This design was run with modified .lib files in place of the original ASAP7 PDK's. Gate delays, capacitances and power were changed (see the excerpt below), so these are not the results of the original ASAP7. The PDK's .lef, .gds and wire RC files are unchanged.

===== src/rtl/logic_capture_engine.sv =====
// Circular-buffer capture core: pre-trigger prefill, pattern/edge trigger, post-trigger fill into sample RAM.
// Latency: one cycle from sample_valid to mem_we; no backpressure, so every valid sample in a capture state is written.
// Optional edge trigger compiled in with LOGCAP_EDGE_TRIG_EN.
module logic_capture_engine #(
    parameter int SAMPLE_WIDTH = 16,
    parameter int ADDR_WIDTH   = 12,
    parameter int CHAN_BITS    = (SAMPLE_WIDTH > 1) ? $clog2(SAMPLE_WIDTH) : 1
) (
    input  logic                    clk,
    input  logic                    reset,
    input  logic [SAMPLE_WIDTH-1:0] sample_in,
    input  logic                    sample_valid,
    input  logic                    start,
    input  logic                    abort,
    input  logic [SAMPLE_WIDTH-1:0] cfg_active,
    input  logic [SAMPLE_WIDTH-1:0] cfg_pattern,
    input  logic [SAMPLE_WIDTH-1:0] cfg_care,
    input  logic                    cfg_pattern_en,
    input  logic [CHAN_BITS-1:0]    cfg_edge_chan,
    input  logic                    cfg_edge_rising,
    input  logic                    cfg_edge_en,
    input  logic [ADDR_WIDTH-1:0]   cfg_pre_count,
    input  logic [ADDR_WIDTH:0]     cfg_post_count,
    output logic                    mem_we,
    output logic [ADDR_WIDTH-1:0]   mem_addr,
    output logic [SAMPLE_WIDTH:0]   mem_wdata,
    output logic [ADDR_WIDTH-1:0]   trigger_addr,
    output logic [ADDR_WIDTH-1:0]   start_addr,
    output logic [7:0]              status
);

    localparam int DEPTH = 1 << ADDR_WIDTH;

    typedef enum logic [2:0] {
        S_IDLE,
        S_PREFILL,
        S_ARMED,
        S_POST,
        S_DONE
    } state_t;

    state_t                  state;
    logic [ADDR_WIDTH-1:0]   wptr;
    logic [ADDR_WIDTH-1:0]   pre_cnt;
    logic [ADDR_WIDTH:0]     post_cnt;
    logic [SAMPLE_WIDTH-1:0] active_l;
    logic [SAMPLE_WIDTH-1:0] pattern_l;
    logic [SAMPLE_WIDTH-1:0] care_l;
    logic                    pattern_en_l;
    logic [ADDR_WIDTH-1:0]   pre_l;
    logic [ADDR_WIDTH:0]     post_l;

    logic [ADDR_WIDTH:0]     post_eff;
    logic [ADDR_WIDTH+1:0]   post_sum;
    logic [ADDR_WIDTH:0]     post_clamped;
    logic                    pattern_hit;
    logic                    edge_hit;
    logic                    edge_en_eff;
    logic                    trig_hit;

    // A zero post length still stores the trigger sample; the post window is
    // shrunk so the oldest pre-trigger sample survives the whole capture.
    always_comb begin
        post_eff     = (cfg_post_count == '0) ? (ADDR_WIDTH+1)'(1) : cfg_post_count;
        post_sum     = (ADDR_WIDTH+2)'(cfg_pre_count) + (ADDR_WIDTH+2)'(post_eff);
        post_clamped = post_eff;
        if (post_sum > (ADDR_WIDTH+2)'(DEPTH))
            post_clamped = (ADDR_WIDTH+1)'(DEPTH) - (ADDR_WIDTH+1)'(cfg_pre_count);
    end

    assign pattern_hit = (((sample_in ^ pattern_l) & care_l & active_l) == '0);

`ifdef LOGCAP_EDGE_TRIG_EN
    logic [CHAN_BITS-1:0]    edge_chan_l;
    logic                    edge_rising_l;
    logic                    edge_en_l;
    logic [SAMPLE_WIDTH-1:0] prev_sample;
    logic                    prev_vld;

    assign edge_en_eff = edge_en_l;
    assign edge_hit    = prev_vld
                       && (sample_in[edge_chan_l] != prev_sample[edge_chan_l])
                       && (sample_in[edge_chan_l] == edge_rising_l);

    always_ff @(posedge clk or posedge reset) begin
        if (reset) begin
            edge_chan_l   <= '0;
            edge_rising_l <= 1'b0;
            edge_en_l     <= 1'b0;
            prev_sample   <= '0;
            prev_vld      <= 1'b0;
        end else if ((state == S_IDLE || state == S_DONE) && start && !abort) begin
            edge_chan_l   <= cfg_edge_chan;
            edge_rising_l <= cfg_edge_rising;
            edge_en_l     <= cfg_edge_en;
            prev_vld      <= 1'b0;
        end else if ((state == S_PREFILL || state == S_ARMED || state == S_POST)
                     && !abort && sample_valid) begin
            prev_sample   <= sample_in;
            prev_vld      <= 1'b1;
        end
    end
`else
    logic unused_edge_cfg;

    assign unused_edge_cfg = ^{cfg_edge_chan, cfg_edge_rising, cfg_edge_en};
    assign edge_en_eff     = 1'b0;
    assign edge_hit        = 1'b0;
`endif

    always_comb begin
        trig_hit = 1'b1;
        if (pattern_en_l && edge_en_eff)
            trig_hit = pattern_hit && edge_hit;
        else if (pattern_en_l)
            trig_hit = pattern_hit;
        else if (edge_en_eff)
            trig_hit = edge_hit;
    end

    always_ff @(posedge clk or posedge reset) begin
        if (reset) begin
            state        <= S_IDLE;
            wptr         <= '0;
            pre_cnt      <= '0;
            post_cnt     <= '0;
            active_l     <= '0;
            pattern_l    <= '0;
            care_l       <= '0;
            pattern_en_l <= 1'b0;
            pre_l        <= '0;
            post_l       <= '0;
            mem_we       <= 1'b0;
            mem_addr     <= '0;
            mem_wdata    <= '0;
            trigger_addr <= '0;
            start_addr   <= '0;
            status       <= 8'h01;
        end else begin
            mem_we <= 1'b0;
            case (state)
                S_IDLE, S_DONE: begin
                    if (start && !abort) begin
                        active_l     <= cfg_active;
                        pattern_l    <= cfg_pattern;
                        care_l       <= cfg_care;
                        pattern_en_l <= cfg_pattern_en;
                        pre_l        <= cfg_pre_count;
                        post_l       <= post_clamped;
                        wptr         <= '0;
                        pre_cnt      <= '0;
                        post_cnt     <= '0;
                        status       <= 8'h02;
                        state        <= (cfg_pre_count == '0) ? S_ARMED : S_PREFILL;
                    end
                end
                default: begin
                    if (abort) begin
                        state  <= S_IDLE;
                        status <= 8'h11;
                    end else if (sample_valid) begin
                        mem_we    <= 1'b1;
                        mem_addr  <= wptr;
                        mem_wdata <= {1'b0, sample_in & active_l};
                        wptr      <= wptr + ADDR_WIDTH'(1);
                        if (state == S_PREFILL) begin
                            pre_cnt <= pre_cnt + ADDR_WIDTH'(1);
                            if (pre_cnt + ADDR_WIDTH'(1) == pre_l)
                                state <= S_ARMED;
                        end else if (state == S_ARMED) begin
                            if (trig_hit) begin
                                mem_wdata    <= {1'b1, sample_in & active_l};
                                trigger_addr <= wptr;
                                start_addr   <= wptr - pre_l;
                                post_cnt     <= (ADDR_WIDTH+1)'(1);
                                if (post_l == (ADDR_WIDTH+1)'(1)) begin
                                    state  <= S_DONE;
                                    status <= 8'h08;
                                end else begin
                                    state  <= S_POST;
                                    status <= 8'h04;
                                end
                            end
                        end else begin
                            post_cnt <= post_cnt + (ADDR_WIDTH+1)'(1);
                            if (post_cnt + (ADDR_WIDTH+1)'(1) == post_l) begin
                                state  <= S_DONE;
                                status <= 8'h08;
                            end
                        end
                    end
                end
            endcase
        end
    end

endmodule

===== config.mk =====
export PLATFORM = asap7
export DESIGN_NAME = logic_capture_engine
export DESIGN_NICKNAME = d
export VERILOG_FILES = /design/src/rtl/logic_capture_engine.sv
export SDC_FILE = /design/constraint.sdc
export NUM_CORES = 1
export LEC_CHECK = 0
export BUFFER_PORTS_ARGS = -buffer_cell BUFx2_ASAP7_75t_R
export CAP_MARGIN = 20
export CORE_MARGIN = 1.2
export CORE_UTILIZATION = 45
export CORNER = WC
export DETAILED_ROUTE_END_ITERATION = 8
export PLACE_DENSITY = 0.69
export SYNTH_ARGS = -nofsm -noshare
export SYNTH_HDL_FRONTEND = slang
export SYNTH_SLANG_ARGS = --single-unit
export WC_NLDM_LIB_FILES = /design/modified/asap7sc7p5t_AO_RVT_SS_nldm_211120.lib /design/modified/asap7sc7p5t_INVBUF_RVT_SS_nldm_220122.lib /design/modified/asap7sc7p5t_OA_RVT_SS_nldm_211120.lib /design/modified/asap7sc7p5t_SIMPLE_RVT_SS_nldm_211120.lib /design/modified/asap7sc7p5t_SEQ_RVT_SS_nldm_220123.lib

===== constraint.sdc =====
# times in ps, capacitances in fF
create_clock -name clk -period 2530 [get_ports clk]
set_clock_uncertainty 20 [all_clocks]
set_input_delay 759 -clock clk [delete_from_list [all_inputs] [get_ports clk]]
set_output_delay 759 -clock clk [all_outputs]
set_load 2 [all_outputs]

===== asap7_excerpts/config.mk =====
# From asap7/config.mk (excerpt)
# The design's config.mk overrides what is set with ?=.
export DONT_USE_CELLS          = *x1p*_ASAP7* *xp*_ASAP7*
export DONT_USE_CELLS          += SDF* ICG*
export IO_PLACER_H             ?= M4
export IO_PLACER_V             ?= M5
export MIN_ROUTING_LAYER       ?= M2
export MIN_CLK_ROUTING_LAYER   ?= M4
export MAX_ROUTING_LAYER       ?= M7

===== asap7_excerpts/tech.lef =====
# From asap7/lef/asap7_tech_1x_201209.lef (excerpt)
LAYER M1
  TYPE ROUTING ;
  DIRECTION VERTICAL ;
  PITCH 0.036 ;
  WIDTH 0.018 ;
END M1
LAYER M2
  TYPE ROUTING ;
  DIRECTION HORIZONTAL ;
  WIDTH 0.018 ;
  PITCH 0.045 0.036 ;
END M2
LAYER M3
  TYPE ROUTING ;
  DIRECTION VERTICAL ;
  PITCH 0.036 ;
  WIDTH 0.018 ;
END M3
LAYER M4
  TYPE ROUTING ;
  DIRECTION HORIZONTAL ;
  PITCH 0.048 ;
  WIDTH 0.024 ;
END M4
LAYER M5
  TYPE ROUTING ;
  DIRECTION VERTICAL ;
  PITCH 0.048 ;
  WIDTH 0.024 ;
END M5
LAYER M6
  TYPE ROUTING ;
  DIRECTION HORIZONTAL ;
  PITCH 0.064 ;
  WIDTH 0.032 ;
END M6
LAYER M7
  TYPE ROUTING ;
  DIRECTION VERTICAL ;
  PITCH 0.064 ;
  WIDTH 0.032 ;
  TYPE ROUTING ;
  DIRECTION VERTICAL ;
END M7
# From asap7/lef/asap7sc7p5t_28_R_1x_220121a.lef (excerpt)
SITE asap7sc7p5t
  CLASS CORE ;
  SIZE 0.054 BY 0.270 ;
END asap7sc7p5t

===== asap7_excerpts/setRC.tcl =====
# From asap7/setRC.tcl (excerpt)
# Resistance in kohm and capacitance in fF, per um of wire. Final timing uses extracted values instead.
set_layer_rc -layer M2 -resistance 4.62311E-02 -capacitance 1.84542E-01
set_layer_rc -layer M3 -resistance 3.63251E-02 -capacitance 1.53955E-01
set_layer_rc -layer M4 -resistance 2.03083E-02 -capacitance 1.89434E-01
set_layer_rc -layer M5 -resistance 1.93005E-02 -capacitance 1.71593E-01
set_layer_rc -layer M6 -resistance 1.18619E-02 -capacitance 1.76146E-01
set_layer_rc -layer M7 -resistance 1.25311E-02 -capacitance 1.47030E-01
set_wire_rc -signal -resistance 3.23151E-02 -capacitance 1.73323E-01
set_wire_rc -clock -resistance 5.13971E-02 -capacitance 1.44549E-01

===== asap7_excerpts/modified/cells.lib =====
/* modified .lib: these are not the original PDK's values */
/* An excerpt, not the whole library; the values are the modified ones that the flow read. Cells:
   for some kinds of gate, the type with the most instances after synthesis of run 1. Some cells of
   the worst setup path after layout of run 1 are included. Delay tables are given for some arcs of
   that path, cut to the rows and columns near its slews and loads. Where several tables fit an
   arc's edges, the slowest sets its delay; tables that set no delay on this path are left out. The
   other tables are samples, cut to their first index points. Units and nominal conditions, the same
   in each file, are given once. Everything else is left out. */
/* /design/modified/asap7sc7p5t_AO_RVT_SS_nldm_211120.lib (modified) */
library (asap7sc7p5t_AO_RVT_SS_nldm_211120) {
  delay_model : table_lookup;
  capacitive_load_unit (1,ff);
  leakage_power_unit : "1pW";
  time_unit : "1ps";
  voltage_unit : "1V";
  nom_voltage : 0.63;
  lu_table_template (delay_template_7x7_x1) {
    variable_1 : input_net_transition;
    variable_2 : total_output_net_capacitance;
  }
  cell (AO211x2_ASAP7_75t_R) {
    area : 0.23328;
    pin (Y) {
      direction : output;
      function : "(A1 * A2) + (B) + (C)";
      timing () {
        related_pin : "C";
        timing_sense : positive_unate;
        timing_type : combinational;
        when : "(A1 * !A2 * !B)";
        cell_fall (delay_template_7x7_x1) {
          index_1 ("20, 40");
          index_2 ("5.76, 11.52");
          values ( \
            "61.0349, 78.7153", \
            "67.3871, 85.1025" \
          );
        }
      }
    }
    pin (A1) {
      direction : input;
      capacitance : 0.691706;
    }
    pin (A2) {
      direction : input;
      capacitance : 0.651062;
    }
    pin (B) {
      direction : input;
      capacitance : 0.629762;
    }
    pin (C) {
      direction : input;
      capacitance : 0.662338;
    }
  }
  cell (AO21x1_ASAP7_75t_R) {
    area : 0.08748;
    leakage_power () {
      value : 4515.46;
    }
    pin (Y) {
      direction : output;
      function : "(A1 * A2) + (B)";
    }
    pin (A1) {
      direction : input;
      capacitance : 0.421895;
    }
    pin (A2) {
      direction : input;
      capacitance : 0.433167;
    }
    pin (B) {
      direction : input;
      capacitance : 0.433896;
    }
  }
  cell (AO221x1_ASAP7_75t_R) {
    area : 0.1458;
    pin (Y) {
      direction : output;
      function : "(A1 * A2) + (B1 * B2) + (C)";
      timing () {
        related_pin : "B2";
        timing_sense : positive_unate;
        timing_type : combinational;
        when : "(A1 * !A2 * B1 * !C)";
        cell_fall (delay_template_7x7_x1) {
          index_1 ("20, 40");
          index_2 ("0.72, 1.44");
          values ( \
            "53.2818, 59.7696", \
            "59.9007, 66.3014" \
          );
        }
      }
      timing () {
        related_pin : "C";
        timing_sense : positive_unate;
        timing_type : combinational;
        when : "(A1 * !A2 * B1 * !B2)";
        cell_fall (delay_template_7x7_x1) {
          index_1 ("5, 10, 20");
          index_2 ("0.72, 1.44, 2.88");
          values ( \
            "52.0897, 58.5828, 69.1531", \
            "53.5205, 60.0154, 70.6151", \
            "56.0989, 62.5914, 73.209" \
          );
        }
      }
    }
    pin (A1) {
      direction : input;
      capacitance : 0.358467;
    }
    pin (A2) {
      direction : input;
      capacitance : 0.331828;
    }
    pin (B1) {
      direction : input;
      capacitance : 0.396598;
    }
    pin (B2) {
      direction : input;
      capacitance : 0.36987;
    }
    pin (C) {
      direction : input;
      capacitance : 0.367274;
    }
  }
}
/* /design/modified/asap7sc7p5t_INVBUF_RVT_SS_nldm_220122.lib (modified) */
library (asap7sc7p5t_INVBUF_RVT_SS_nldm_211120) {
  lu_table_template (delay_template_7x7_x1) {
    variable_1 : input_net_transition;
    variable_2 : total_output_net_capacitance;
  }
  power_lut_template (power_template_7x7_x1) {
    variable_1 : input_transition_time;
    variable_2 : total_output_net_capacitance;
  }
  cell (BUFx2_ASAP7_75t_R) {
    area : 0.0729;
    leakage_power () {
      value : 5355.96;
    }
    pin (Y) {
      direction : output;
      function : "A";
      timing () {
        related_pin : "A";
        timing_sense : positive_unate;
        timing_type : combinational;
        cell_fall (delay_template_7x7_x1) {
          index_1 ("5, 10");
          index_2 ("2.88, 5.76, 11.52");
          values ( \
            "36.5411, 45.4677, 61.8094", \
            "38.3911, 47.3303, 63.6886" \
          );
        }
      }
      internal_power () {
        related_pin : "A";
        rise_power (power_template_7x7_x1) {
          index_1 ("5, 10, 20");
          index_2 ("1.44, 2.88");
          values ( \
            "0.191708, 0.200439", \
            "0.189057, 0.197497", \
            "0.183226, 0.190378" \
          );
        }
      }
    }
    pin (A) {
      direction : input;
      capacitance : 0.460915;
    }
  }
  cell (INVx1_ASAP7_75t_R) {
    area : 0.04374;
    leakage_power () {
      value : 1209.24;
    }
    pin (Y) {
      direction : output;
      function : "!A";
      timing () {
        related_pin : "A";
        timing_sense : negative_unate;
        timing_type : combinational;
        cell_rise (delay_template_7x7_x1) {
          index_1 ("5, 10");
          index_2 ("0.72, 1.44, 2.88");
          values ( \
            "8.74371, 12.8685, 21.0133", \
            "10.3008, 14.4541, 22.6082" \
          );
        }
      }
    }
    pin (A) {
      direction : input;
      capacitance : 0.520889;
    }
  }
}
/* /design/modified/asap7sc7p5t_OA_RVT_SS_nldm_211120.lib (modified) */
library (asap7sc7p5t_OA_RVT_SS_nldm_211120) {
  lu_table_template (delay_template_7x7_x1) {
    variable_1 : input_net_transition;
    variable_2 : total_output_net_capacitance;
  }
  power_lut_template (power_template_7x7_x1) {
    variable_1 : input_transition_time;
    variable_2 : total_output_net_capacitance;
  }
  cell (OA211x2_ASAP7_75t_R) {
    area : 0.11664;
    pin (Y) {
      direction : output;
      function : "(A1 * B * C) + (A2 * B * C)";
      timing () {
        related_pin : "C";
        timing_sense : positive_unate;
        timing_type : combinational;
        when : "(A1 * A2 * B)";
        cell_fall (delay_template_7x7_x1) {
          index_1 ("10, 20, 40, 80");
          index_2 ("1.44, 2.88");
          values ( \
            "57.4581, 63.8026", \
            "60.8584, 67.2134", \
            "68.3554, 74.6748", \
            "83.5631, 89.8027" \
          );
        }
      }
    }
    pin (A1) {
      direction : input;
      capacitance : 0.357489;
    }
    pin (A2) {
      direction : input;
      capacitance : 0.380308;
    }
    pin (B) {
      direction : input;
      capacitance : 0.288304;
    }
    pin (C) {
      direction : input;
      capacitance : 0.296373;
    }
  }
  cell (OA21x2_ASAP7_75t_R) {
    area : 0.10206;
    leakage_power () {
      value : 6863.12;
    }
    pin (Y) {
      direction : output;
      function : "(A1 * B) + (A2 * B)";
      internal_power () {
        related_pin : "B";
        when : "(!A1 * A2)";
        rise_power (power_template_7x7_x1) {
          index_1 ("5, 10");
          index_2 ("1.44, 2.88, 5.76");
          values ( \
            "0.180327, 0.188248, 0.195629", \
            "0.177804, 0.185446, 0.192954" \
          );
        }
      }
    }
    pin (A1) {
      direction : input;
      capacitance : 0.405274;
    }
    pin (A2) {
      direction : input;
      capacitance : 0.42891;
    }
    pin (B) {
      direction : input;
      capacitance : 0.41997;
    }
  }
}
/* /design/modified/asap7sc7p5t_SIMPLE_RVT_SS_nldm_211120.lib (modified) */
library (asap7sc7p5t_SIMPLE_RVT_SS_nldm_211120) {
  lu_table_template (delay_template_7x7_x1) {
    variable_1 : input_net_transition;
    variable_2 : total_output_net_capacitance;
  }
  cell (AND3x1_ASAP7_75t_R) {
    area : 0.08748;
    leakage_power () {
      value : 3950.44;
    }
    pin (Y) {
      direction : output;
      function : "(A * B * C)";
      timing () {
        related_pin : "A";
        timing_sense : positive_unate;
        timing_type : combinational;
        cell_rise (delay_template_7x7_x1) {
          index_1 ("5, 10, 20");
          index_2 ("0.72, 1.44, 2.88");
          values ( \
            "26.8613, 31.7477, 40.225", \
            "27.8752, 32.7329, 41.2344", \
            "30.1994, 35.0713, 43.5669" \
          );
        }
      }
    }
    pin (A) {
      direction : input;
      capacitance : 0.521235;
    }
    pin (B) {
      direction : input;
      capacitance : 0.485576;
    }
    pin (C) {
      direction : input;
      capacitance : 0.484826;
    }
  }
  cell (MAJx2_ASAP7_75t_R) {
    area : 0.13122;
    leakage_power () {
      value : 6861.16;
    }
    pin (Y) {
      direction : output;
      function : "(A * B) + (A * C) + (B * C)";
      timing () {
        related_pin : "A";
        timing_sense : positive_unate;
        timing_type : combinational;
        cell_rise (delay_template_7x7_x1) {
          index_1 ("5, 10");
          index_2 ("1.44, 2.88, 5.76");
          values ( \
            "21.5628, 25.5677, 32.5029", \
            "22.6001, 26.5938, 33.5375" \
          );
        }
      }
    }
    pin (A) {
      direction : input;
      capacitance : 0.483616;
    }
    pin (B) {
      direction : input;
      capacitance : 0.91022;
    }
    pin (C) {
      direction : input;
      capacitance : 0.76788;
    }
  }
  cell (NAND2x1_ASAP7_75t_R) {
    area : 0.08748;
    leakage_power () {
      value : 2243.78;
    }
    pin (Y) {
      direction : output;
      function : "(!A) + (!B)";
      timing () {
        related_pin : "A";
        timing_sense : negative_unate;
        timing_type : combinational;
        cell_rise (delay_template_7x7_x1) {
          index_1 ("5, 10, 20");
          index_2 ("0.72, 1.44");
          values ( \
            "12.6808, 16.7017", \
            "14.0737, 18.1291", \
            "17.0706, 21.1015" \
          );
        }
      }
    }
    pin (A) {
      direction : input;
      capacitance : 0.656678;
    }
    pin (B) {
      direction : input;
      capacitance : 0.656355;
    }
  }
  cell (NOR2x1_ASAP7_75t_R) {
    area : 0.08748;
    leakage_power () {
      value : 3462.48;
    }
    pin (Y) {
      direction : output;
      function : "(!A * !B)";
      timing () {
        related_pin : "A";
        timing_sense : negative_unate;
        timing_type : combinational;
        cell_rise (delay_template_7x7_x1) {
          index_1 ("5, 10");
          index_2 ("0.72, 1.44, 2.88");
          values ( \
            "14.5025, 19.3386, 28.9052", \
            "16.1999, 21.0719, 30.6778" \
          );
        }
      }
    }
    pin (A) {
      direction : input;
      capacitance : 0.864989;
    }
    pin (B) {
      direction : input;
      capacitance : 0.879202;
    }
  }
  cell (OR2x2_ASAP7_75t_R) {
    area : 0.08748;
    leakage_power () {
      value : 5474.59;
    }
    pin (Y) {
      direction : output;
      function : "(A) + (B)";
      timing () {
        related_pin : "A";
        timing_sense : positive_unate;
        timing_type : combinational;
        cell_rise (delay_template_7x7_x1) {
          index_1 ("5, 10, 20");
          index_2 ("1.44, 2.88, 5.76");
          values ( \
            "20.9387, 25.1978, 32.9065", \
            "22.4502, 26.7053, 34.4382", \
            "25.3142, 29.5583, 37.2727" \
          );
        }
      }
    }
    pin (A) {
      direction : input;
      capacitance : 0.340584;
    }
    pin (B) {
      direction : input;
      capacitance : 0.350511;
    }
  }
  cell (TIEHIx1_ASAP7_75t_R) {
    area : 0.04374;
    leakage_power () {
      value : 2.18933;
    }
    pin (H) {
      direction : output;
      function : "1";
    }
  }
  cell (XOR2x2_ASAP7_75t_R) {
    area : 0.16038;
    leakage_power () {
      value : 5036.04;
    }
    pin (Y) {
      direction : output;
      function : "(A * !B) + (!A * B)";
      timing () {
        related_pin : "A";
        timing_sense : positive_unate;
        timing_type : combinational;
        when : "!B";
        cell_rise (delay_template_7x7_x1) {
          index_1 ("5, 10, 20");
          index_2 ("1.44, 2.88, 5.76");
          values ( \
            "20.4099, 24.1823, 30.6822", \
            "21.3098, 25.0742, 31.5695", \
            "22.8601, 26.6244, 33.1092" \
          );
        }
      }
    }
    pin (A) {
      direction : input;
      capacitance : 0.635441;
    }
    pin (B) {
      direction : input;
      capacitance : 0.675867;
    }
  }
}
/* /design/modified/asap7sc7p5t_SEQ_RVT_SS_nldm_220123.lib (modified) */
library (asap7sc7p5t_SEQ_RVT_SS_nldm_220123) {
  lu_table_template (delay_template_7x7) {
    variable_1 : input_net_transition;
    variable_2 : total_output_net_capacitance;
  }
  power_lut_template (passive_power_template_7x1) {
    variable_1 : input_transition_time;
  }
  cell (DFFASRHQNx1_ASAP7_75t_R) {
    area : 0.37908;
    leakage_power () {
      value : 5806.37;
    }
    pin (QN) {
      direction : output;
      function : "IQN";
      timing () {
        related_pin : "CLK";
        timing_sense : non_unate;
        timing_type : rising_edge;
        cell_rise (delay_template_7x7) {
          index_1 ("5, 10");
          index_2 ("0.72, 1.44, 2.88");
          values ( \
            "64.0994, 71.0106, 82.4707", \
            "65.6651, 72.5888, 84.0456" \
          );
        }
      }
    }
    pin (CLK) {
      direction : input;
      capacitance : 0.321147;
      internal_power () {
        when : "(!D * !RESETN * !SETN * !QN)";
        rise_power (passive_power_template_7x1) {
          index_1 ("5, 10");
          values ( \
            "0.258967, 0.257049" \
          );
        }
      }
    }
    pin (D) {
      direction : input;
      capacitance : 0.39058;
    }
    pin (RESETN) {
      direction : input;
      capacitance : 0.520979;
    }
    pin (SETN) {
      direction : input;
      capacitance : 0.759543;
    }
    ff (IQN,IQNN) {
      clear : "!SETN";
      clocked_on : "CLK";
      next_state : "!D";
      preset : "!RESETN";
    }
  }
}

Results with the modified .lib:
# Yosys cells after proc, flatten, opt, wreduce, memory -nomap -nowiden

Cells that the tools add are included.

Add/sub/neg operators: 6
Bitwise logic cells: 7
Muxes and demuxes: 44
Eq/ne operators: 14
Order comparisons: 1
Reduce and logical (&&, ||, !) cells: 20

Operator list:

| operator                                              | number |
|---|---|
| 2-to-1 mux 13 bit                                     | 9 |
| 2-to-1 mux 12 bit                                     | 8 |
| 2-to-1 mux 8 bit                                      | 8 |
| 2-to-1 mux 17 bit                                     | 3 |
| AND 16 bit                                            | 3 |
| 2-to-1 mux 3 bit                                      | 10 |
| adder 12 x 1 -> 12 bit, second input constant         | 2 |
| zero test 16 bit                                      | 1 |
| XOR 16 bit                                            | 1 |
| AND reduction 5 bit                                   | 3 |
| adder 12 x 13 -> 14 bit                               | 1 |
| > comparator 14 x 13 -> 1 bit, second input constant  | 1 |
| adder 13 x 1 -> 13 bit, second input constant         | 1 |
| == test 13 x 1 -> 1 bit, second input constant        | 1 |
| == test 13 bit                                        | 1 |
| zero test 13 bit                                      | 1 |
| subtractor 13 x 12 -> 13 bit, first input constant    | 1 |
| == test 12 bit                                        | 1 |
| zero test 12 bit                                      | 1 |
| subtractor 12 bit                                     | 1 |
| inequality test 4 x 2 -> 1 bit, second input constant | 2 |
| AND reduction 3 bit                                   | 2 |
| AND reduction 6 bit                                   | 1 |
| inequality test 5 x 3 -> 1 bit, second input constant | 1 |
| 21 further kinds                                      | 28 |

Register bits after elaboration: 176
Output and inout bits: 62
Word-level logic and storage cells: 108
Input port bits: 101

# Logic depth before layout (Yosys ltp)

Gate-level depths: netlist of run 1.

Depth after elaboration: 11
Mapped depth: 19
Gate-level depth less buffers: 18

# Worst setup path before layout of run 1

Ideal clock, no wire load.

Path kind: in2reg
Start point: in cfg_pre_count[2]
End point: reg post_l[2]
Buffers on the path: 3
Data arrival time: 1306.5 ps
Required time: 2500.5 ps
Setup time: 9.5 ps
Setup slack: 1194.1 ps
Cell stages on the path: 12
Cells stage by stage: BUFx6f > OA211x2 > AO21x1 > AO221x1 > AO21x2 > AO21x1 > OA211x2 > AO211x2 > BUFx6f > OA21x2 > AO221x1 > BUFx3

Cells in the longest elaborated chain, start to end: 3
Elaborated cells between the ends (all ways): 4
Those cells by class: add/sub (2); order compare (1); mux (1)

Ends and longest elaborated chain:

| item                          | line | text |
|---|---|---|
| from (decl)                   | 22   | `input logic [ADDR_WIDTH-1:0] cfg_pre_count,` |
| adder 12 x 13 -> 14 bit       | 65   | `post_sum = (ADDR_WIDTH+2)'(cfg_pre_count) + (ADDR_WIDTH+2)'(post_eff);` |
| > comparator 14 x 13 -> 1 bit | 67   | `if (post_sum > (ADDR_WIDTH+2)'(DEPTH))` |
| 2-to-1 mux 13 bit *           | 67   |  |
| to (signal assigned)          | 149  | `post_l <= post_clamped;` |
| to (decl)                     | 51   | `logic [ADDR_WIDTH:0] post_l;` |

Mark *: on every way between the ends. The rest lies on a longest branch, timed or not.
A chain may end at the register's enable or synchronous reset.

# Worst setup path in the final report of run 1

Start point: in cfg_pre_count[2]
End point: reg post_l[9]

The elaborated chain is that of the path after synthesis.

# The excerpt's cells in the synthesized netlist of run 1

Instances and area:

| cell                          | number | area of all instances (µm²) |
|---|---|---|
| BUFx2                         | 184    | 13.414 |
| DFFASRHQNx1                   | 173    | 65.581 |
| INVx1                         | 140    | 6.124 |
| OA21x2                        | 126    | 12.860 |
| NAND2x1                       | 103    | 9.010 |
| AO21x1                        | 61     | 5.336 |
| XOR2x2                        | 56     | 8.981 |
| AND3x1                        | 54     | 4.724 |
| OR2x2                         | 35     | 3.062 |
| MAJx2                         | 14     | 1.837 |
| NOR2x1                        | 14     | 1.225 |
| AO221x1                       | 12     | 1.750 |
| OA211x2                       | 10     | 1.166 |
| AO211x2                       | 3      | 0.700 |
| TIEHIx1                       | 1      | 0.044 |
| types not in the excerpt (27) | 243    | 29.350 |
| all cells                     | 1229   | 165.162 |

# Cell delays on the worst setup path of the routed design of run 1

Extracted parasitics: loads include the wires, and delays are computed at the effective capacitance, not at the whole load.

Path kind: in2reg
Input arrival: 759.0 ps

Arcs:

| cell    | timing arc | edges      | input wire delay (ps) | input slew (ps) | load (fF) | cell delay (ps) | arrival at the output (ps) |
|---|---|---|---|---|---|---|---|
| BUFx2   | A->Y       | fall->fall | 0.0                   | 0.1             | 5.95      | 43.3            | 802.3 |
| OA211x2 | C->Y       | fall->fall | 0.3                   | 43.8            | 0.47      | 65.5            | 868.2 |
| AO21x1  | B->Y       | fall->fall | 0.0                   | 19.7            | 1.90      | 49.0            | 917.2 |
| AO221x1 | B2->Y      | fall->fall | 0.2                   | 32.2            | 0.48      | 55.2            | 972.6 |
| AO21x2  | B->Y       | fall->fall | 0.0                   | 19.3            | 2.77      | 54.6            | 1027.3 |
| AO21x1  | A1->Y      | fall->fall | 0.4                   | 29.1            | 2.30      | 53.7            | 1081.5 |
| OA211x2 | C->Y       | fall->fall | 0.3                   | 36.6            | 1.70      | 68.2            | 1149.9 |
| AO211x2 | C->Y       | fall->fall | 0.1                   | 25.8            | 7.30      | 67.3            | 1217.4 |
| OA21x2  | A2->Y      | fall->fall | 0.6                   | 55.3            | 0.67      | 48.0            | 1266.0 |
| AO221x1 | C->Y       | fall->fall | 0.1                   | 14.9            | 0.47      | 52.5            | 1318.6 |

Data arrival time: 1318.6 ps
Required time: 2629.1 ps
Setup slack: 1310.5 ps

Results with the modified .lib:
==> results.txt, run 1 <==
----------------------------------------------------
[Outcome]
  Result of the run ... finished, final reports clean

[Critical path]
  Flop-to-flop setup slack ... between 1500 and 2000 ps
  WP data arrival ... between 1000 and 1500 ps
  WS Path Type ... in -> reg
  Crit end category ... register
  CP Launch Type ... primary input
  Peak fanout along the critical path ... 12
  Critical Path RT ... between 2000 and 3000 ps

[Final layout]
  # diodes ... 0
  Post-layout instance area ... between 150 and 200 µm²
  Number of filler instances in the final layout ... 1889
  Area of combinational cells with multiple inputs ... between 70 and 80 µm²
  Storage element area ... between 60 and 70 µm²
  Synth-to-layout area growth ... 8.422%
  Net total in the final layout ... roughly 1500
  Share of layout cells above drive strength 1 ... a little under two fifths
  Cell Count, Final, Fillers Out ... between 1500 and 2000

[Pwr]
  Power density cells ... between 2000 and 2500 mW/mm²
  Proportion of total power due to net switching ... 26.05%
  Part of the power in combinational logic ... 46.7%
  Net load switching power ... 0.0001006 W
  Share of power burned in registers ... 38.8%
  Clock group share of total power ... 14.5%
  Internal Pwr Total ... 0.0002816 W
  Leakage power summed over all cells ... 3813 nW
  Worst ir drop on vdd ... between 0.7 and 0.8 mV

[Placement]
  Placed standard-cell area ... around 170 µm²
  Cell count after placement ... about 1500
  Count of input and output buffers ... roughly 150
  Placer's final routability congestion estimate ... between 0.5 and 0.6
  Post-detail-place hpwl ... about 2400 µm
  Setup Slack @ Placement ... ~1200 ps

[Drt]
  Via density per instance ... between 7 and 8
  Detail-routed net length per standard cell ... 2.134 µm
  First-pass DRT Iterations ... 4
  Antenna-violating nets left ... 0
  DR iter-0 viols ... 307
  Via count ... around 11000
  Residual DRC count ... 0
  Aggregate routed wire length ... about 3300 µm

[Clocking]
  Clock Path Buffers ... 2
  Clock tree root driver cell ... BUFx4_ASAP7_75t_R
  Clock tree from TritonCTS ... built
  Htree depth ... 4
  Clock tree sinks ... 173
  Clock buffer count from CTS ... 17
  Clock latency of the later-clocked register in the worst-skew pair ... roughly 140 ps
  Quantity of hold-fixing buffers added after cts ... 0
  Post_cts resized ... 0
  Clock-pin transition on the worst setup and hold timing paths ... between 20 and 30 ps
  Post-CTS setup-driven buffer insertion count ... 0

[Logic synthesis]
  Arithmetic-cell share of the synthesized area counting full adders, half adders and majority gates ... under 10%
  Share of flip-flops with an asynchronous set or reset ... 100.0%
  Xor/xnor cell area share of the yosys netlist ... 9.225%
  Post-Synthesis Cells ... 1229
  Synthesized-area fraction occupied by ao, oa, aoi and oai cells ... about a fifth
  Count of cell types in the netlist ... 42
  Sequential share of the synthesized area ... roughly two fifths
  Netlist area before placement ... about 170 µm²
  Yosys reg bits ... 173
  Flip-flop cell with the highest count after synthesis ... DFFASRHQNx1_ASAP7_75t_R
  Area fraction in and, or, nand and nor cells after synthesis ... 17.18%
  Synthesized area divided by synthesized cell count ... between 0.1 and 0.15 µm²
  Largest family of logic cells by synthesized area ... compound AO/OA/AOI/OAI gates
  Total of warnings raised by yosys ... 1

[Die]
  Standard-cell rows ... 70
  Placeable core region ... between 300 and 400 µm²
  Chip Width ... 21.56 µm
  Total I/O pin count ... roughly 160
  Die height ... about 22 µm
  Die area ... 464.7 µm²
  Starting density of the core ... between 40% and 50%

[STA]
  Final total negative setup slack ... 0 ps
  Tightest Pin Transition ... roughly 230 ps
  Peak clock frequency supported by timing ... 0.8200 GHz
  Total count of hold-check failures in the final report ... 0
  Max Transition Viols Final ... 0
  Min Clock Period, post-route ... around 1200 ps
  Hold_ws ... between 50 and 60 ps
  Final setup viols ... 0
  Tightest slew margin relative to the limit ... 27.07%
  RSZ-0062 raised after global routing ... false
  Final period utilization ... between 40 and 50%
  Worst-case setup margin in the final layout ... between 1000 and 1500 ps

[Hold path]
  Kind of path behind the tightest hold check ... reg -> reg

[Global route]
  Wire length of the first global-routing pass ... 5115 µm
  Via count of the first global-routing pass ... 9964
  Pin count of the biggest net entering global routing ... approximately 120
  Global route total overflow ... 0
  Overall routing resource usage ... ~8.6%

[Flow run]
  Total of max-cap violations ... 0

----------------------------------------------------
logic make-up (layout without fill, tap and decap cells):
group                    Yosys count  count (layout)
AO/OA/AOI/OAI                    287             287
XOR/XNOR                          95              95
adder cells (fa/ha/maj)           19              19
buffers and inverters            340             332
flip-flops                       173             173
other                              2             176
AND/OR/NAND/NOR                  313             313
worst max-delay path, stage by stage:
cell	delay, ps
BUFx2_ASAP7_75t_R	43
OA211x2_ASAP7_75t_R	66
AO21x1_ASAP7_75t_R	49
AO221x1_ASAP7_75t_R	55
AO21x2_ASAP7_75t_R	55
AO21x1_ASAP7_75t_R	54
OA211x2_ASAP7_75t_R	68
AO211x2_ASAP7_75t_R	67
OA21x2_ASAP7_75t_R	48
AO221x1_ASAP7_75t_R	53
power by group through the flow:
stage / clock network [W] / logic (W) / registers (W)
2_1_floorplan: 0 / 0.000192 / 0.000146
3_3_place_gp: 0 / 0.000178 / 0.000151
3_5_place_dp: 0 / 0.000180 / 0.000151
4_1_cts: 0.0000567 / 0.000180 / 0.000150
5_1_grt: 0.0000588 / 0.000189 / 0.000152
6_report: 0.0000559 / 0.000180 / 0.000150
layout by cell type, fill, tap and decap left out, types with 4 or more instances in the layout:
cell type | netlist | final
AND4x1_ASAP7_75t_R | 9 | 9
DFFASRHQNx1_ASAP7_75t_R | 173 | 173
NOR2x1_ASAP7_75t_R | 14 | 14
OA31x2_ASAP7_75t_R | 4 | 4
XNOR2x2_ASAP7_75t_R | 39 | 39
OR4x1_ASAP7_75t_R | 11 | 11
AND2x2_ASAP7_75t_R | 38 | 38
AO221x1_ASAP7_75t_R | 12 | 12
AO22x1_ASAP7_75t_R | 4 | 4
TIEHIx1_ASAP7_75t_R | 1 | 173
FAx1_ASAP7_75t_R | 5 | 5
AO21x1_ASAP7_75t_R | 61 | 61
BUFx10_ASAP7_75t_R | 0 | 16
INVx1_ASAP7_75t_R | 140 | 138
AND3x1_ASAP7_75t_R | 54 | 54
OR3x1_ASAP7_75t_R | 31 | 31
INVx3_ASAP7_75t_R | 0 | 6
OR5x1_ASAP7_75t_R | 9 | 9
AND5x1_ASAP7_75t_R | 4 | 4
OA33x2_ASAP7_75t_R | 8 | 8
XOR2x2_ASAP7_75t_R | 56 | 56
OR2x2_ASAP7_75t_R | 35 | 35
OA211x2_ASAP7_75t_R | 10 | 10
BUFx2_ASAP7_75t_R | 184 | 154
BUFx3_ASAP7_75t_R | 12 | 4
AOI21x1_ASAP7_75t_R | 10 | 10
OAI21x1_ASAP7_75t_R | 27 | 27
MAJx2_ASAP7_75t_R | 14 | 14
NAND2x1_ASAP7_75t_R | 103 | 103
OAI22x1_ASAP7_75t_R | 4 | 4
OA21x2_ASAP7_75t_R | 126 | 126
AO32x1_ASAP7_75t_R | 8 | 8
synth_stat cells (8+ instances only):
cell type,instances,share of area (%)
AND2x2_ASAP7_75t_R,38,2.0
OA21x2_ASAP7_75t_R,126,7.8
XNOR2x2_ASAP7_75t_R,39,3.8
OA211x2_ASAP7_75t_R,10,0.71
AO221x1_ASAP7_75t_R,12,1.1
AND4x1_ASAP7_75t_R,9,0.56
OR3x1_ASAP7_75t_R,31,1.6
BUFx3_ASAP7_75t_R,12,0.64
AOI21x1_ASAP7_75t_R,10,0.71
NAND2x1_ASAP7_75t_R,103,5.5
AO32x1_ASAP7_75t_R,8,0.56
NOR2x1_ASAP7_75t_R,14,0.74
DFFASRHQNx1_ASAP7_75t_R,173,40
MAJx2_ASAP7_75t_R,14,1.1
OR5x1_ASAP7_75t_R,9,0.64
AND3x1_ASAP7_75t_R,54,2.9
XOR2x2_ASAP7_75t_R,56,5.4
BUFx2_ASAP7_75t_R,184,8.1
AO21x1_ASAP7_75t_R,61,3.2
OR4x1_ASAP7_75t_R,11,0.68
OAI21x1_ASAP7_75t_R,27,1.9
OA33x2_ASAP7_75t_R,8,0.71
INVx1_ASAP7_75t_R,140,3.7
OR2x2_ASAP7_75t_R,35,1.9
metal layers:
metal	vias to the layer above	track usage, %	wire length [µm]
M1	4047	-	-
M2	6127	19.68	1247
M3	585	17.38	1628
M4	111	2.218	272
M5	0	2.769	127
M6	0	0	0
M7	-	0	0
path summary, 6_finish.rpt:
kind                            cells past startpoint                        end                       from
max in group asynchronous                           3      status[0]$_DFFE_PP1P_                      reset
worst max register to register                     10       wptr[11]$_DFFE_PP0P_       state[1]$_DFFE_PP0P_
worst min-delay path                                1  mem_wdata[16]$_DFFE_PP0P_  mem_wdata[16]$_DFFE_PP0P_
worst min register to register                      1  mem_wdata[16]$_DFFE_PP0P_  mem_wdata[16]$_DFFE_PP0P_
worst max-delay path                               10      post_l[9]$_DFFE_PP0P_           cfg_pre_count[2]
min in group asynchronous                           2           mem_we$_DFF_PP0_                      reset
final cells by class:
type | instances | area share (%)
multi-input cells | 714 | 43.75
flip-flops and latches | 173 | 36.62
repair buffers | 160 | 6.831
tie cells | 176 | 4.299
inverters | 140 | 3.444
well taps | 140 | 2.280
clock buffers | 19 | 2.019
clock inverters | 13 | 0.7491
sequential cells by signal, summed over array words and instances, names as in the netlist:
register and count:
mem_wdata 17, active_l 16, care_l 16, pattern_l 16
post_cnt 13, post_l 13, mem_addr 12, pre_cnt 12
pre_l 12, start_addr 12, trigger_addr 12, wptr 12
status 5, state 3, mem_we 1, pattern_en_l 1
per-stage QoR:
step	util [%]	power, W
finish	49.70	0.0003860
global route	49.70	0.0003992
CTS	49.58	0.0003870
detailed placement	48.21	0.0003314
global placement	48.21	0.0003296
floorplan	-	0.0003382
Power figures use the tool's default switching activity.
==> run 2: changes to the inputs <==
--- a/config.mk
+++ b/config.mk
@@ -5,6 +5,7 @@
 export SDC_FILE = /design/constraint.sdc
 export NUM_CORES = 1
 export LEC_CHECK = 0
+export ABC_AREA = 1
 export BUFFER_PORTS_ARGS = -buffer_cell BUFx2_ASAP7_75t_R
 export CAP_MARGIN = 20
 export CORE_MARGIN = 1.2
==> constraint.sdc (replaced) <==
# times in ps, capacitances in fF
create_clock -name clk -period 1200 [get_ports clk]
set_clock_uncertainty 20 [all_clocks]
set_input_delay 360 -clock clk [delete_from_list [all_inputs] [get_ports clk]]
set_output_delay 360 -clock clk [all_outputs]
set_load 2 [all_outputs]
Results with the modified .lib:
==> run 2 against run 1 <==
  * Clock power is 110% higher
  * Power up 76%
  * First-iteration DRC count shrank 48%
  * Combinational power rose by 72%
  * Final cell count grew 6.3%
  * Design area rose by 1.6%
  * Global-route usage fell by 0.20 points
  * Sequential share of layout area shrank 0.56 points
  * Highest routed layer unchanged
==> results.txt, run 2 <==
----------------------------------------------------
[Logic synthesis]
  Cell type with the highest aggregate area in the netlist ... DFFASRHQNx1_ASAP7_75t_R
  Top cells by area in the synthesized netlist ... DFFASRHQNx1_ASAP7_75t_R 40%, XOR2x2_ASAP7_75t_R 7.6%, NAND2x1_ASAP7_75t_R 7.0%, BUFx2_ASAP7_75t_R 6.8%, AO21x1_ASAP7_75t_R 6.1%
  Synthesized area divided by synthesized cell count ... 0.1288 µm² (-4.1%)
  Yosys reg bits ... 173 (unchanged)
  Top-area cell type share of the netlist area ... 39.52% (-0.19 points)
  Netlist area before placement ... 166.0 µm² (+0.48%)
  Count of cell types in the netlist ... 43 (+2.4%)
  Library cell with the highest instance count after synthesis ... INVx1_ASAP7_75t_R
  Sequential share of the synthesized area ... 39.52% (-0.19 points)
  Share of flip-flops with an asynchronous set or reset ... 100.0% (unchanged)
  Commonest cells in the synthesized netlist ... 223 x INVx1_ASAP7_75t_R, 173 x DFFASRHQNx1_ASAP7_75t_R, 154 x BUFx2_ASAP7_75t_R, 133 x NAND2x1_ASAP7_75t_R, 115 x AO21x1_ASAP7_75t_R
  Flip-flop cell with the highest count after synthesis ... DFFASRHQNx1_ASAP7_75t_R
  Post-Synthesis Cells ... 1288 (+4.8%)
  Total of warnings raised by yosys ... 1 (unchanged)

[STA]
  Total count of hold-check failures in the final report ... 0 (unchanged)
  Peak clock frequency supported by timing ... ~1.3 GHz
  Final period utilization ... around 66%
  Tightest slew margin relative to the limit ... 32.95% (+5.9 points)
  RSZ-0062 raised after global routing ... false
  Worst-case setup margin in the final layout ... 403.5 ps (-907.0 ps)
  Max Transition Viols Final ... 0 (unchanged)
  Min Clock Period, post-route ... about 800 ps
  Hold_ws ... 48.22 ps (-1.866 ps)
  Final setup viols ... 0 (unchanged)
  Tightest Pin Transition ... 214.5 ps (-18.84 ps)
  Final total negative setup slack ... 0 ps (unchanged)

[Placement]
  Count of input and output buffers ... 153 (unchanged)
  Post-detail-place hpwl ... 2409 µm (-0.86%)
  Setup Slack @ Placement ... 278.5 ps (-903.3 ps)
  Cell count after placement ... 1600 (+6.5%)
  Placer's final routability congestion estimate ... 0.5581 (-1.1%)

[Drt]
  Aggregate routed wire length ... 3174 µm (-3.1%)
  First-pass DRT Iterations ... 5 (+1)
  DR iter-0 viols ... 159 (-48%)
  Routed wl M4 ... 279 µm (+2.6%)
  Via count ... 10530 (-3.2%)
  Residual DRC count ... 0 (unchanged)
  Wire length on M3 ... 1524 µm (-6.4%)
  WL M2 ... 1237 µm (-0.80%)
  Detail-routed net length per standard cell ... 1.945 µm (-8.8%)
  Via density per instance ... 6.450 (-8.9%)
  Antenna-violating nets left ... 0 (unchanged)

[Final layout]
  Area of combinational cells with multiple inputs ... 77.11 µm² (-1.6%)
  Number of filler instances in the final layout ... 1935 (+2.4%)
  Share of layout cells above drive strength 1 ... 29.36% (-8.6 points)
  Synth-to-layout area growth ... 9.594%
  Net total in the final layout ... 1585 (+6.5%)
  Commonest non-fill, non-tap cells in the layout ... 222 x INVx1_ASAP7_75t_R, 173 x DFFASRHQNx1_ASAP7_75t_R, 173 x TIEHIx1_ASAP7_75t_R
  # diodes ... 0 (unchanged)
  Register containing the most flip-flops in the final layout ... mem_wdata
  Cell Count, Final, Fillers Out ... 1632 (+6.3%)
  Storage element area ... 65.58 µm² (unchanged)
  Max FFs per register ... 17 (unchanged)
  Most common library cell in the layout ignoring fill and taps ... INVx1_ASAP7_75t_R

[Clocking]
  Htree depth ... 4 (unchanged)
  Clock latency of the later-clocked register in the worst-skew pair ... 142 ps (about the same)
  Quantity of hold-fixing buffers added after cts ... 0 (unchanged)
  Post-CTS setup-driven buffer insertion count ... 0 (unchanged)
  Post_cts resized ... 0 (unchanged)
  Clock-pin transition on the worst setup and hold timing paths ... 27 ps (about the same)
  Clock buffer count from CTS ... 17 (unchanged)
  Clock Path Buffers ... 2 (unchanged)
  Clock tree sinks ... 173 (unchanged)
  Clock tree from TritonCTS ... built
  Clock tree root driver cell ... BUFx4_ASAP7_75t_R

[Critical path]
  Worst setup path start ... abort
  Peak fanout along the critical path ... 65 (+53)
  Critical Path RT ... 1284 ps (-1345 ps)
  Crit end category ... register
  WP data arrival ... 880 ps (-438 ps)
  Flop-to-flop setup slack ... 594 ps (-1322 ps)
  WS Path Type ... in -> reg
  Critical path capture point ... wptr[10]$_DFFE_PP0P_
  Logic depth of the worst register-to-register path ... 14 (+4)
  CP Launch Type ... primary input
  Start of the worst register-to-register path ... state[1]$_DFFE_PP0P_
  Crit Reg-Reg Endpoint ... wptr[10]$_DFFE_PP0P_

[Pwr]
  Leakage power summed over all cells ... 3949 nW (+3.6%)
  Worst ir drop on vdd ... 1.271 mV (+79%)
  Power density cells ... 3727 mW/mm² (+73%)

[Global route]
  Pin count of the biggest net entering global routing ... 76 (-34%)
  Overall routing resource usage ... 8.387% (-0.20 points)
  Via count of the first global-routing pass ... 9628 (-3.4%)
  Global route total overflow ... 0 (unchanged)
  Wire length of the first global-routing pass ... 4981 µm (-2.6%)

[Die]
  Chip Width ... 21.60 µm (+0.21%)
  Starting density of the core ... 45.93% (+0.089 points)
  Die height ... 21.60 µm (+0.21%)
  Standard-cell rows ... 70 (unchanged)
  Total I/O pin count ... 163 (unchanged)
  Die area ... 466.7 µm² (+0.43%)
  Placeable core region ... 361.3 µm² (+0.28%)

[Outcome]
  Result of the run ... finished, final reports clean

[Flow run]
  Total of max-cap violations ... 0 (unchanged)

[Hold path]
  Kind of path behind the tightest hold check ... reg -> reg

----------------------------------------------------
run 2: cell types whose count changed in the layout (fill, tap and decap cells not counted), sizes merged, moves of 23 or more:
cell   change
OR2       -28
NAND2     +37
XOR2      +23
NAND3     +30
INV       +94
AO21      +53
OA21      -99
AND2      +49
run 2: where the power goes:
part	internal [W]	leakage (nW)	switching, W
clock network	0.0000780	248	0.0000415
registers	0.000222	537	0.0000252
logic	0.000188	3160	0.000119
run 2: logic make-up (layout without fill, tap and decap cells):
| logic type | count (synthesis) | in the layout | synth area share, % |
|---|---|---|---|
| compound gates | 207 | 207 | 12.54 |
| fa+ha+maj | 10 | 10 | 1.010 |
| other cells | 2 | 176 | 0.05271 |
| buf+inv | 399 | 429 | 13.96 |
| simple gates | 400 | 400 | 23.50 |
| xor+xnor | 97 | 97 | 9.418 |
| flops | 173 | 173 | 39.52 |
run 2: final cells by class:
type / instances / share of cell area (%)
multi-input combinational: 714 / 42.40
tie: 176 / 4.233
inverter: 236 / 5.844
clock inverter: 10 / 0.3848
tap: 140 / 2.245
clock buffer: 22 / 2.221
timing repair buffer: 161 / 6.614
sequential: 173 / 36.06
run 2: how the worst min path moves through the flow:
stage | startpoint | end | slack (ps) | cells after the start
3_5_place_dp | mem_wdata[15]$_DFFE_PP0P_ | mem_wdata[15]$_DFFE_PP0P_ | 49 | 1
3_3_place_gp | mem_wdata[15]$_DFFE_PP0P_ | mem_wdata[15]$_DFFE_PP0P_ | 49 | 1
5_1_grt | mem_wdata[15]$_DFFE_PP0P_ | mem_wdata[15]$_DFFE_PP0P_ | 50 | 1
6_report | mem_wdata[15]$_DFFE_PP0P_ | mem_wdata[15]$_DFFE_PP0P_ | 48 | 1
4_1_cts | mem_wdata[15]$_DFFE_PP0P_ | mem_wdata[15]$_DFFE_PP0P_ | 49 | 1
2_1_floorplan | mem_wdata[15]$_DFFE_PP0P_ | mem_wdata[15]$_DFFE_PP0P_ | 45 | 1
run 2: per-stage QoR:
stage | cell area, µm² | utilization [%] | total power (W)
4_1_cts | 181.9 | 50.34 | 0.0006818
5_1_grt | 181.9 | 50.34 | 0.0007027
2_1_floorplan | 173.6 | - | 0.0005618
3_5_place_dp | 177.1 | 49.03 | 0.0005624
6_report | 181.9 | 50.34 | 0.0006779
3_3_place_gp | 177.1 | 49.03 | 0.0005598
run 2: layer usage:
metal	up-vias	track usage (%)	share of wire, %
M7	-	0	0
M6	0	0	0
M5	0	2.769	4.1
M4	107	2.421	8.8
M3	526	16.56	48
M2	5834	19.39	39
M1	4059	-	-
run 2: worst max-delay path, stage by stage:
cell                 delay [ps]
BUFx2_ASAP7_75t_R            39
INVx2_ASAP7_75t_R            47
AND3x1_ASAP7_75t_R           58
INVx4_ASAP7_75t_R            59
NAND2x2_ASAP7_75t_R          46
INVx1_ASAP7_75t_R            19
OR3x1_ASAP7_75t_R            43
INVx2_ASAP7_75t_R            15
AND3x1_ASAP7_75t_R           41
AND3x2_ASAP7_75t_R           48
AO21x1_ASAP7_75t_R           35
INVx1_ASAP7_75t_R            11
OR3x1_ASAP7_75t_R            35
INVx2_ASAP7_75t_R            10
==> run 3: changes to the inputs <==
==> constraint.sdc (replaced) <==
# times in ps, capacitances in fF
create_clock -name clk -period 780 [get_ports clk]
set_clock_uncertainty 20 [all_clocks]
set_input_delay 234 -clock clk [delete_from_list [all_inputs] [get_ports clk]]
set_output_delay 234 -clock clk [all_outputs]
set_load 2 [all_outputs]
Results with the modified .lib:
==> run 3 against run 2 <==
  * Die area unchanged
  * Setup slack got worse by 220 ps
  * Worst hold slack worse by 0.89 ps
  * Register-to-register slack worse by 410 ps
  * Wire length up 1.0%
  * Core utilization grew 0.19 points
  * Global-route usage is 0.17 points higher
  * Critical endpoint is now start_addr[10]$_DFFE_PP0P_
  * Largest cell class unchanged
==> results.txt, run 3 (synthesis results as in run 2) <==
----------------------------------------------------
[Outcome]
  Result of the run ... finished, final reports clean

[Drt]
  First-pass DRT Iterations ... 4 (-1)
  DR iter-0 viols ... 228 (+43%)
  Via count ... 10580 (+0.50%)
  Residual DRC count ... 0 (unchanged)
  Via density per instance ... 6.462 (+0.20%)
  Aggregate routed wire length ... 3206 µm (+1.0%)
  Antenna-violating nets left ... 0 (unchanged)
  Detail-routed net length per standard cell ... 1.958 µm (+0.70%)

[Die]
  Starting density of the core ... 45.93% (unchanged)
  Standard-cell rows ... 70 (unchanged)
  Die height ... 21.60 µm (unchanged)
  Die area ... 466.7 µm² (unchanged)
  Total I/O pin count ... 163 (unchanged)
  Chip Width ... 21.60 µm (unchanged)
  Placeable core region ... 361.3 µm² (unchanged)

[Clocking]
  Post-CTS setup-driven buffer insertion count ... 0 (unchanged)
  Clock latency of the later-clocked register in the worst-skew pair ... 145 ps (+3 ps)
  Clock-pin transition on the worst setup and hold timing paths ... 26 ps (about the same)
  Clock tree root driver cell ... BUFx4_ASAP7_75t_R
  Post_cts resized ... 0 (unchanged)
  Clock tree sinks ... 173 (unchanged)
  Htree depth ... 4 (unchanged)
  Clock buffer count from CTS ... 17 (unchanged)
  Clock Path Buffers ... 2 (unchanged)
  Quantity of hold-fixing buffers added after cts ... 0 (unchanged)
  Clock tree from TritonCTS ... built

[STA]
  RSZ-0062 raised after global routing ... false
  Max Transition Viols Final ... 0 (unchanged)
  Final total negative setup slack ... 0 ps (unchanged)
  Final period utilization ... about three quarters
  Total count of hold-check failures in the final report ... 0 (unchanged)
  Final setup viols ... 0 (unchanged)
  Min Clock Period, post-route ... 596.0 ps
  Peak clock frequency supported by timing ... roughly 1.7 GHz
  Tightest Pin Transition ... 242.6 ps (+28.09 ps)
  Tightest slew margin relative to the limit ... 24.18% (-8.8 points)
  Hold_ws ... 47.33 ps (-0.8895 ps)

[Final layout]
  Share of the core filled with cells in the final layout ... 50.52% (+0.19 points)
  Commonest non-fill, non-tap cells in the layout ... 222 x INVx1_ASAP7_75t_R, 173 x DFFASRHQNx1_ASAP7_75t_R, 173 x TIEHIx1_ASAP7_75t_R
  Net total in the final layout ... 1590 (+0.32%)
  Cell Count, Final, Fillers Out ... 1637 (+0.31%)
  Post-layout instance area ... 182.5 µm² (+0.37%)
  Storage element area ... 65.58 µm² (unchanged)
  Max FFs per register ... 17 (unchanged)
  # diodes ... 0 (unchanged)
  Number of filler instances in the final layout ... 1953 (+0.93%)
  Synth-to-layout area growth ... 9.998%
  Share of layout cells above drive strength 1 ... 29.59% (+0.24 points)
  Most common library cell in the layout ignoring fill and taps ... INVx1_ASAP7_75t_R
  Register containing the most flip-flops in the final layout ... mem_wdata
  Area of combinational cells with multiple inputs ... 77.11 µm² (unchanged)

[Placement]
  Placed standard-cell area ... 177.7 µm² (+0.30%)
  Cell count after placement ... 1605 (+0.31%)
  Placer's final routability congestion estimate ... 0.5696 (+2.1%)
  Count of input and output buffers ... 153 (unchanged)
  Post-detail-place hpwl ... 2440 µm (+1.3%)

[Critical path]
  Critical Path RT ... 871 ps (-413 ps)
  CP Launch Type ... register
  WS Path Type ... reg -> reg
  WP data arrival ... 687 ps (-193 ps)
  Peak fanout along the critical path ... 5 (-92%)
  Crit end category ... register
  Logic depth of the worst register-to-register path ... 17 (+3)

[Pwr]
  Leakage power summed over all cells ... 3990 nW (+1.1%)
  Worst ir drop on vdd ... 1.867 mV (+47%)
  Power density cells ... 5752 mW/mm² (+54%)

[Global route]
  Overall routing resource usage ... 8.556% (+0.17 points)
  Global route total overflow ... 0 (unchanged)
  Wire length of the first global-routing pass ... 5082 µm (+2.0%)
  Via count of the first global-routing pass ... 9962 (+3.5%)
  Pin count of the biggest net entering global routing ... 100 (+32%)

[Flow run]
  Total of max-cap violations ... 0 (unchanged)

[Hold path]
  Worst hold path stage count ... 1 (unchanged)
  Kind of path behind the tightest hold check ... reg -> reg

----------------------------------------------------
## run 3: cell types whose count changed in the layout (fill, tap and decap cells not counted), sizes merged
cell / before / now
INV: 246 / 245
BUF: 183 / 189
## run 3: final timing paths
path	startpoint	endpoint	slack, ps
worst max-delay path	wptr[0]$_DFFE_PP0P_	start_addr[10]$_DFFE_PP0P_	184
worst min-delay path	mem_wdata[15]$_DFFE_PP0P_	mem_wdata[15]$_DFFE_PP0P_	47
worst min register to register	mem_wdata[15]$_DFFE_PP0P_	mem_wdata[15]$_DFFE_PP0P_	47
max in group asynchronous	reset	care_l[6]$_DFFE_PP0P_	434
min in group asynchronous	reset	mem_addr[11]$_DFFE_PP0P_	109
worst max register to register	wptr[0]$_DFFE_PP0P_	start_addr[10]$_DFFE_PP0P_	184
## run 3: report_power, final
part	switching, W	leakage (nW)	internal, W
registers	0.0000386	537	0.000342
clock network	0.0000638	257	0.000125
logic	0.000186	3200	0.000291
## run 3: critical path: stages (launching register included)
cell	delay (ps)
DFFASRHQNx1_ASAP7_75t_R	89
INVx1_ASAP7_75t_R	42
NOR2x1_ASAP7_75t_R	31
FAx1_ASAP7_75t_R	23
INVx1_ASAP7_75t_R	19
FAx1_ASAP7_75t_R	21
INVx1_ASAP7_75t_R	20
FAx1_ASAP7_75t_R	21
INVx1_ASAP7_75t_R	20
FAx1_ASAP7_75t_R	25
INVx1_ASAP7_75t_R	21
FAx1_ASAP7_75t_R	27
AND3x1_ASAP7_75t_R	38
OA22x2_ASAP7_75t_R	38
NAND2x1_ASAP7_75t_R	10
AO22x1_ASAP7_75t_R	45
XOR2x2_ASAP7_75t_R	31
AO21x1_ASAP7_75t_R	28
## run 3: per-layer routing
layer / up-vias / global-route usage (%) / wire (µm)
M1: 4068 / - / -
M2: 5838 / 19.67 / 1249
M3: 570 / 17.18 / 1563
M4: 103 / 2.522 / 276
M5: 0 / 2.482 / 116
M6: 0 / 0 / 0
M7: - / 0 / 0
## run 3: stage by stage
step	setup WS, ps	total power [W]
final	184.0	0.001050
after global routing	150.3	0.001090
after CTS	181.6	0.001056
after detailed placement	64.89	0.0008675
after global placement	67.88	0.0008632
after floorplan	141.8	0.0008616
## run 3: final cells by class
type / count / area share (%)
Multi-Input combinational cell: 714 / 42.24
Sequential cell: 173 / 35.93
Timing Repair Buffer: 166 / 6.861
Inverter: 236 / 5.839
Tie cell: 176 / 4.217
Clock buffer: 23 / 2.308
Tap cell: 140 / 2.236
Clock inverter: 9 / 0.3674
